$ cat config.mk
export PLATFORM = asap7
export DESIGN_NAME = spi_fifo_master
export DESIGN_NICKNAME = d
export VERILOG_FILES = /design/src/rtl/spi_fifo_master.sv
export SDC_FILE = /design/constraint.sdc
export NUM_CORES = 1
export LEC_CHECK = 0
export ABC_AREA = 0
export BUFFER_PORTS_ARGS = -buffer_cell BUFx2_ASAP7_75t_R
export CORE_MARGIN = 2.5
export CORE_UTILIZATION = 40
export CORNER = TC
export DETAILED_ROUTE_END_ITERATION = 7
export PLACE_DENSITY = 0.65
export SETUP_SLACK_MARGIN = 2.0
export SYNTH_ARGS = -nofsm -noshare
export SYNTH_HDL_FRONTEND = slang
export SYNTH_SLANG_ARGS = --single-unit
$ cat constraint.sdc
# times in ps, capacitances in fF
create_clock -name clk -period 410 [get_ports clk]
set_input_delay 20.5 -clock clk [delete_from_list [all_inputs] [get_ports clk]]
set_output_delay 20.5 -clock clk [all_outputs]
set_load 0.5 [all_outputs]
$ cat src/rtl/spi_fifo_master.sv
// SPI master with TX/RX FIFOs and per-frame CPOL/CPHA/bit-order/divider/slave-select.
// A frame starts only when RX has room, so a received word always has a slot waiting.
module spi_fifo_master #(
   parameter int DATA_WIDTH       = 8,
   parameter int FIFO_DEPTH       = 4,
   parameter int NUM_SLAVES       = 4,
   parameter bit SLAVE_ACTIVE_LOW = 1'b1,
   parameter int DIV_WIDTH        = 8,
   localparam int SS_W  = (NUM_SLAVES > 1) ? $clog2(NUM_SLAVES) : 1,
   localparam int PTR_W = $clog2(FIFO_DEPTH),
   localparam int LVL_W = PTR_W + 1
) (
   input  logic                  clk,
   input  logic                  rst_n,
   input  logic                  cpol,
   input  logic                  cpha,
   input  logic                  lsb_first,
   input  logic [DIV_WIDTH-1:0]  clk_div,
   input  logic [SS_W-1:0]       ss_sel,
   input  logic                  tx_valid,
   output logic                  tx_ready,
   input  logic [DATA_WIDTH-1:0] tx_data,
   output logic                  rx_valid,
   input  logic                  rx_ready,
   output logic [DATA_WIDTH-1:0] rx_data,
   output logic                  sclk,
   output logic                  mosi,
   input  logic                  miso,
   output logic [NUM_SLAVES-1:0] ss_n,
   output logic                  busy,
   output logic                  irq,
   output logic [LVL_W-1:0]      tx_level,
   output logic [LVL_W-1:0]      rx_level
);
   localparam int ECW   = $clog2(2*DATA_WIDTH) + 1;
   localparam int IDX_W = $clog2(DATA_WIDTH);
   localparam logic [LVL_W-1:0] FULL      = LVL_W'(FIFO_DEPTH);
   localparam logic [ECW-1:0]   LAST_EDGE = ECW'(2*DATA_WIDTH - 1);

   typedef enum logic [2:0] {IDLE, LEAD, SHIFT, TRAIL, GAP} state_t;
   state_t state, state_n;

   logic [DATA_WIDTH-1:0] tx_mem [FIFO_DEPTH];
   logic [DATA_WIDTH-1:0] rx_mem [FIFO_DEPTH];
   logic [PTR_W-1:0]      tx_wr, tx_rd, rx_wr, rx_rd;
   logic [LVL_W-1:0]      tx_cnt, rx_cnt;
   logic                  tx_push, tx_pop, rx_push, rx_pop;
   logic [DATA_WIDTH-1:0] tx_head;

   logic [DIV_WIDTH-1:0]  cnt, div_q;
   logic                  cpol_q, cpha_q, lsb_q, sclk_q, mosi_q, ss_act, irq_q;
   logic [SS_W-1:0]       sel_q;
   logic [ECW-1:0]        edge_cnt, samp_n, drv_n;
   logic [DATA_WIDTH-1:0] txw, rxw;
   logic [IDX_W-1:0]      samp_idx, drv_idx;
   logic                  half_done, start, do_edge, finish, leading, do_samp, do_drv;

   // ---------------- FIFOs ----------------
   assign tx_ready = (tx_cnt != FULL);
   assign tx_push  = tx_valid && tx_ready;
   assign tx_pop   = start;
   assign tx_head  = tx_mem[tx_rd];
   assign rx_valid = (rx_cnt != '0);
   assign rx_pop   = rx_valid && rx_ready;
   assign rx_push  = finish && (rx_cnt != FULL);
   assign rx_data  = rx_mem[rx_rd];
   assign tx_level = tx_cnt;
   assign rx_level = rx_cnt;

   always_ff @(posedge clk) begin
      if (tx_push) tx_mem[tx_wr] <= tx_data;
      if (rx_push) rx_mem[rx_wr] <= rxw;
   end

   always_ff @(posedge clk or negedge rst_n) begin
      if (!rst_n) begin
         tx_wr  <= '0;
         tx_rd  <= '0;
         tx_cnt <= '0;
         rx_wr  <= '0;
         rx_rd  <= '0;
         rx_cnt <= '0;
      end else begin
         if (tx_push) tx_wr <= tx_wr + PTR_W'(1);
         if (tx_pop)  tx_rd <= tx_rd + PTR_W'(1);
         if (tx_push && !tx_pop)      tx_cnt <= tx_cnt + LVL_W'(1);
         else if (tx_pop && !tx_push) tx_cnt <= tx_cnt - LVL_W'(1);
         if (rx_push) rx_wr <= rx_wr + PTR_W'(1);
         if (rx_pop)  rx_rd <= rx_rd + PTR_W'(1);
         if (rx_push && !rx_pop)      rx_cnt <= rx_cnt + LVL_W'(1);
         else if (rx_pop && !rx_push) rx_cnt <= rx_cnt - LVL_W'(1);
      end
   end

   // ---------------- frame FSM ----------------
   assign half_done = (cnt == div_q);

   always_ff @(posedge clk or negedge rst_n) begin
      if (!rst_n) state <= IDLE;
      else        state <= state_n;
   end

   always_comb begin
      state_n = state;
      start   = 1'b0;
      do_edge = 1'b0;
      finish  = 1'b0;
      case (state)
         IDLE:  if (tx_cnt != '0 && rx_cnt != FULL) begin start = 1'b1; state_n = LEAD; end
         LEAD:  if (half_done) begin do_edge = 1'b1; state_n = SHIFT; end
         SHIFT: if (half_done) begin
                   do_edge = 1'b1;
                   if (edge_cnt == LAST_EDGE) state_n = TRAIL;
                end
         TRAIL: if (half_done) begin finish = 1'b1; state_n = GAP; end
         GAP:   if (half_done) state_n = IDLE;
         default: state_n = IDLE;
      endcase
   end

   // Even edge index = leading edge; bit n is sampled/driven on edge 2n or 2n+1 by cpha.
   always_comb begin
      leading  = ~edge_cnt[0];
      samp_n   = edge_cnt >> 1;
      drv_n    = cpha_q ? samp_n : ((edge_cnt + ECW'(1)) >> 1);
      do_samp  = (leading != cpha_q);
      do_drv   = (leading == cpha_q) && (drv_n < ECW'(DATA_WIDTH));
      samp_idx = lsb_q ? samp_n[IDX_W-1:0] : IDX_W'(DATA_WIDTH-1) - samp_n[IDX_W-1:0];
      drv_idx  = lsb_q ? drv_n[IDX_W-1:0]  : IDX_W'(DATA_WIDTH-1) - drv_n[IDX_W-1:0];
   end

   always_ff @(posedge clk or negedge rst_n) begin
      if (!rst_n) begin
         cnt      <= '0;
         div_q    <= '0;
         cpol_q   <= 1'b0;
         cpha_q   <= 1'b0;
         lsb_q    <= 1'b0;
         sel_q    <= '0;
         sclk_q   <= 1'b0;
         mosi_q   <= 1'b0;
         ss_act   <= 1'b0;
         irq_q    <= 1'b0;
         edge_cnt <= '0;
         txw      <= '0;
         rxw      <= '0;
      end else begin
         irq_q <= finish;
         cnt   <= (state == IDLE || half_done) ? '0 : cnt + DIV_WIDTH'(1);
         // Idle level tracks the live cpol; inside a frame only the latched copy counts.
         if (state == IDLE)       sclk_q <= cpol;
         else if (state == TRAIL) sclk_q <= cpol_q;
         else if (do_edge)        sclk_q <= ~sclk_q;
         if (start) begin
            div_q    <= clk_div;
            cpol_q   <= cpol;
            cpha_q   <= cpha;
            lsb_q    <= lsb_first;
            sel_q    <= ss_sel;
            txw      <= tx_head;
            rxw      <= '0;
            edge_cnt <= '0;
            ss_act   <= 1'b1;
            mosi_q   <= lsb_first ? tx_head[0] : tx_head[DATA_WIDTH-1];
         end
         if (do_edge) begin
            edge_cnt <= edge_cnt + ECW'(1);
            if (do_samp) rxw[samp_idx] <= miso;
            if (do_drv)  mosi_q <= txw[drv_idx];
         end
         if (finish) ss_act <= 1'b0;
      end
   end

   for (genvar i = 0; i < NUM_SLAVES; i++) begin : g_ss
      assign ss_n[i] = (ss_act && (sel_q == SS_W'(i))) ^ SLAVE_ACTIVE_LOW;
   end

   assign sclk = sclk_q;
   assign mosi = mosi_q;
   assign irq  = irq_q;
   assign busy = (state != IDLE);
endmodule

==> results of run 1 <==
-- final timing paths --
check	from	to	slack, ps	cells past startpoint
max	cnt[1]	rx_level[2]	31	9
min	ss_sel[1]	sel_q[1]	4	5
max reg2reg	cnt[1]	rx_level[2]	31	9
min reg2reg	txw[4]	txw[4]	57	1
max in group asynchronous	rst_n	rx_level[0]	330	5
min in group asynchronous	rst_n	cnt[5]	8	5
-- worst max-delay path: stages (launching register included) --
cell         delay, ps
DFFASRHQNx1         75
XNOR2x1             31
AND4x2              46
AND2x2              34
AND3x1              38
AND3x1              33
FAx1                25
AND3x1              24
AO21x1              23
XNOR2x2             28
-- cell type report --
class	count	share of cell area [%]
clock buffers	20	3.786
clock inverters	12	2.768
inverters	66	2.458
multi-input cells	467	40.67
flip-flops and latches	127	36.23
well taps	114	2.831
tie cells	63	2.346
repair buffers	140	8.914
-- state kept, by name, summed over array words and instances (netlist names), 3 cells and up --
name and cells:
rxw 8, rx_level 3, state 3, tx_mem 32, edge_cnt 5, div_q 8
txw 8, tx_level 3, cnt 8, rx_mem 32
-- report_power, final --
group	leakage (nW)	internal (mW)	switching, mW
registers	24.7	0.545	0.118
logic	60.2	0.447	0.359
clock network	8.72	0.252	0.187
total	93.6	1.24	0.664
-- placed cells by master (no fill, tap or decap), types with 2 or more instances in the layout --
| master | instances |
|---|---|
| BUFx24 | 2 |
| AO31x2 | 2 |
| AND3x1 | 42 |
| NAND2x1 | 54 |
| OAI21x1 | 4 |
| MAJx2 | 2 |
| AO32x1 | 3 |
| DFFHQNx1 | 64 |
| AO221x1 | 2 |
| AND4x1 | 2 |
| XOR2x2 | 6 |
| TIEHIx1 | 63 |
| BUFx10 | 17 |
| XNOR2x2 | 21 |
| OR2x2 | 24 |
| AND2x2 | 34 |
| AND4x2 | 2 |
| AOI21x1 | 15 |
| AO21x1 | 92 |
| OA211x2 | 24 |
| XNOR2x1 | 7 |
| CKINVDCx5p33 | 5 |
| DFFASRHQNx1 | 63 |
| AOI211x1 | 9 |
| INVx1 | 66 |
| BUFx3 | 13 |
| OA21x2 | 37 |
| INVx6 | 2 |
| CKINVDCx8 | 3 |
| OR3x1 | 17 |
| NOR2x1 | 55 |
| BUFx2 | 126 |
| AND5x1 | 2 |
-- per-stage QoR --
stage               setup WS (ps)  power, mW  std cells  util, %
floorplan                   44.80      1.335        774        -
global placement            42.80      1.438        900    43.51
detailed placement          36.69      1.441        900    43.51
CTS                         32.89      1.921       1009    49.07
global route                20.60      1.983       1009    49.07
finish                      31.01      1.909       1009    49.07
-- kinds of logic after synthesis --
family | after synthesis | synth area share [%]
AOI/OAI and AO/OA | 194 | 21.05
xor gates and xnor gates | 34 | 5.681
adders and majority gates | 3 | 0.4771
buffers and inverters | 117 | 7.604
DFF | 127 | 43.51
other | 1 | 0.04473
and+or+nand+nor | 236 | 21.63
-- routing by layer --
metal	GRT usage [%]	wire (um)
M7	0	0
M5	1.506	45
M3	10.70	902
M4	1.803	112
M2	11.14	718
M6	0	0
==> metrics.txt, run 1 <==
Hold Fails Final Rpt 0; top-area cell type share of the netlist area between 20% and 30%; post-DR vias/cell between 6 and 7; flops & latches, synth 127; CP Launch Type register; fin area approximately 120 um^2; io pins 50; Synth Flop Type DFFHQNx1; sequential fraction of the synthesis area 43.51%; synthesized cell area 97.79 um^2; TritonRoute pass-1 iters 3; Sum Neg Setup Slack 0 ps; post-cts gate resize count 0; ANT nets after route 0; WS Path Type register to register; area growth from synthesis to layout 20.10%; Max Freq about 2600 MHz; Netlist cell types 41; GRT Total Usage 5.183%; final clock skew around 5.9 ps; most frequent cell after synthesis AO21x1; area of the multi-input gates 47.76 um^2; CTS root buffer BUFx4; clock latency on the worst-skew pair 85 ps; clock period minus final worst setup slack 379.0 ps; Initial Util 40.86%; worst-margin pin slew 179.8 ps; Clock Tree Buf Depth 2; first-pass GRT wire length 2.949 mm; hold buffers post-CTS 77; top cells by count, synth AO21x1, INVx1, DFFHQNx1; grt ovf 0; class of the worst hold path primary input to register; Async SR Flop Fraction 49.61%; routability cong. 0.5515; leakage power 93.63 nW; Mapped Avg Cell Area 0.1373 um^2; Crit path required time 475 ps; number of DRC markers in iteration 0 153; Synth area leader DFFASRHQNx1; Synth area leaders DFFASRHQNx1, DFFHQNx1, AO21x1; Core Rows 57; status finished clean; Peak VDD IR 0.004308 V; Total Routed Length about 1.8 mm; Tcrit/Tclk final between 90% and 100%; Worst slew margin roughly 44%; largest net degree at the start of global routing 38; clock-pin slew on the worst setup and hold paths ~17 ps; CTS Buf Count 17; HPWL after detailed placement 1.280 mm; RSZ-0062 raised after global routing false; Residual DRC 0; per-cell routed wire length 1.763 um; Via Count 6,345; Worst Path Max Fanout 7; Cell Area, Placed 104.1 um^2; Buffers on Ports 49; Mapped Cells 712; NumNets Final 909; Antenna diodes 0; die height 20.64 um; Core ar. about 240 um^2; endpoint type of the worst setup path register; smallest hold slack 3.907 ps; Yosys Warn Count 1; Die X-Extent between 20 and 25 um; fraction of layout cells with a size suffix above 1 a little under two fifths; FF/Latch Area around 43 um^2; Setup Fix Bufs, Post-CTS 0; Final setup viols 0; Slew Limit Fails 0; vias in the first global route 6,123; PwrDens 16,250 nW/um^2; fillers approximately 1,200; data arrival time of the worst path 444 ps; die area 425.8 um^2; Max-Cap Viols 0; CTS sink count 127; CTS tree done; H-tree Lvls 4
No activity file was read; power rests on OpenSTA's default activity.
==> run 2: changes to the inputs <==
ABC_CLOCK_PERIOD_IN_PS = 410   (was unset)
CORE_UTILIZATION = 30   (was 40)
PLACE_DENSITY = 0.53   (was 0.65)
SKIP_LAST_GASP = 1   (was unset)
==> run 2 against run 1 <==
Total power is 2.3% higher. First-iteration DRC count decreased by 6.5%. Combinational power up 1%. Non-clock buffer count up 7. Largest power group unchanged. Highest routed layer unchanged.
==> metrics.txt, run 2 (same netlist as run 1, synthesis figures left out) <==
commonest non-fill, non-tap cells in the layout BUFx2, AO21x1, INVx1; Worst Path Max Fanout 7; Peak VDD IR 0.004555 V; hold-critical path depth 5; class of the worst hold path primary input to register; Residual DRC 0; Clk pwr share 24.3%; Antenna diodes 0; largest registers rx_mem: 32 flops, tx_mem: 32 flops; PwrDens 16,610 nW/um^2; Int Pwr 1.297 mW; final clock skew 7.609 ps; Die X-Extent 23.05 um; Max-Cap Viols 0; Buffers on Ports 49; ANT nets after route 0; Max Freq ~2700 MHz; CP Launch Type register; CTS root buffer BUFx4; commonest non-fill, non-tap cell in the layout BUFx2; status finished clean; pre-CTS WS 35.02 ps; endpoint type of the worst setup path register; worst reg-to-reg setup slack 33 ps; clock latency on the worst-skew pair 86 ps; worst-margin pin slew 152.1 ps; post-DR vias/cell around 6.3; Tcrit/Tclk final 91.92%; worst r2r src cnt[4]; Via Count 6,465; hold buffers post-CTS about 80; WS Path Type register to register; area growth from synthesis to layout 20.25%; Final Worst Setup Slack between 30 and 40 ps; post-cts gate resize count 0; io pins 50; worst setup path end rx_level[2]; Core Rows 66; Cell Area, Placed 104.7 um^2; first-pass GRT wire length 3.174 mm; Slew Limit Fails 0; clock period minus final worst setup slack 376.9 ps; GRT Total Usage 4.574%; Hold Fails Final Rpt 0; clock-pin slew on the worst setup and hold paths 16 ps; H-tree Lvls 4; Clock Tree Buf Depth 2; CTS sink count 127; FF-to-FF path depth 9; Crit Reg-Reg Endpoint rx_level[2]; vias in the first global route 6,166; data arrival time of the worst path 443 ps; Worst Setup SP cnt[4]; NumNets Final 916; Sum Neg Setup Slack 0 ps; CTS Buf Count 17; Total Routed Length 1.941 mm; Worst slew margin about 52%; CTS tree done; die height about 23 um; Core ar. between 300 and 400 um^2; Crit path required time 476 ps; TritonRoute pass-1 iters 3; HPWL after detailed placement 1.356 mm; Final setup viols 0; Setup Fix Bufs, Post-CTS 0; grt ovf 0; RSZ-0062 raised after global routing false; Comb power frac 41.9%; largest net degree at the start of global routing 33; NetSw between 0.6 and 0.7 mW; routability cong. 0.5031; number of DRC markers in iteration 0 143; power share of the sequential group 33.8%; Initial Util 30.52%; leakage power 94.92 nW; per-cell routed wire length 1.877 um; fraction of layout cells with a size suffix above 1 37.25%; fin area 117.6 um^2; Sw Share 33.59%; die area 531.5 um^2
## run 2: cell types whose count changed in the layout (fill, tap and decap cells not counted), sizes merged
cell / previous run / this run
BUF: 160 / 170
CKINVDC: 9 / 2
INV: 69 / 73
## run 2: critical path, cell delays in order, from the launching register on
cell         delay, ps
DFFASRHQNx1         74
XNOR2x1             30
AND4x2              47
AND2x2              36
AND3x1              37
AND3x1              33
FAx1                25
AND3x1              24
AO21x1              22
XNOR2x2             28
## run 2: worst min-delay path by stage
stage	from	to	slack, ps
after CTS	cpha	cpha_q	0.05
after floorplan	rst_n	cnt[0]	-0.7
after detailed placement	clk_div[7]	div_q[7]	46
after global placement	clk_div[6]	div_q[6]	47
after global routing	clk_div[0]	div_q[0]	0.2
final	cpol	cpol_q	5
## run 2: per-stage QoR
| stage | util (%) | power, mW | hold WS [ps] | instances |
|---|---|---|---|---|
| after floorplan | - | 1.335 | -0.6627 | 774 |
| after detailed placement | 32.67 | 1.450 | 46.26 | 919 |
| after global placement | 32.67 | 1.449 | 46.58 | 919 |
| final | 36.70 | 1.953 | 5.449 | 1034 |
| after global routing | 36.70 | 2.034 | 0.1927 | 1034 |
| after CTS | 36.65 | 1.969 | 0.05404 | 1032 |
## run 2: routing by layer
layer	GRT usage (%)	wire, um
M2	10.58	842
M3	8.686	911
M4	1.978	148
M5	1.063	38
M6	0	0
M7	0	0
## run 2: layout make-up
type                       instances  area, um^2
tap                              132       3.849
timing repair buffer             147       10.94
inverter                          66       2.887
fill                            1601       202.9
sequential                       127       42.54
tie                               63       2.756
multi-input combinational        467       47.76
clock inverter                     9       1.327
clock buffer                      23       5.526
## run 2: power groups by stage
stage               clock, mW  combinational (mW)  sequential [mW]
detailed placement          0               0.778            0.672
global placement            0               0.778            0.671
global route            0.495               0.869            0.670
CTS                     0.481               0.826            0.662
floorplan                   0               0.689            0.646
finish                  0.475               0.818            0.660
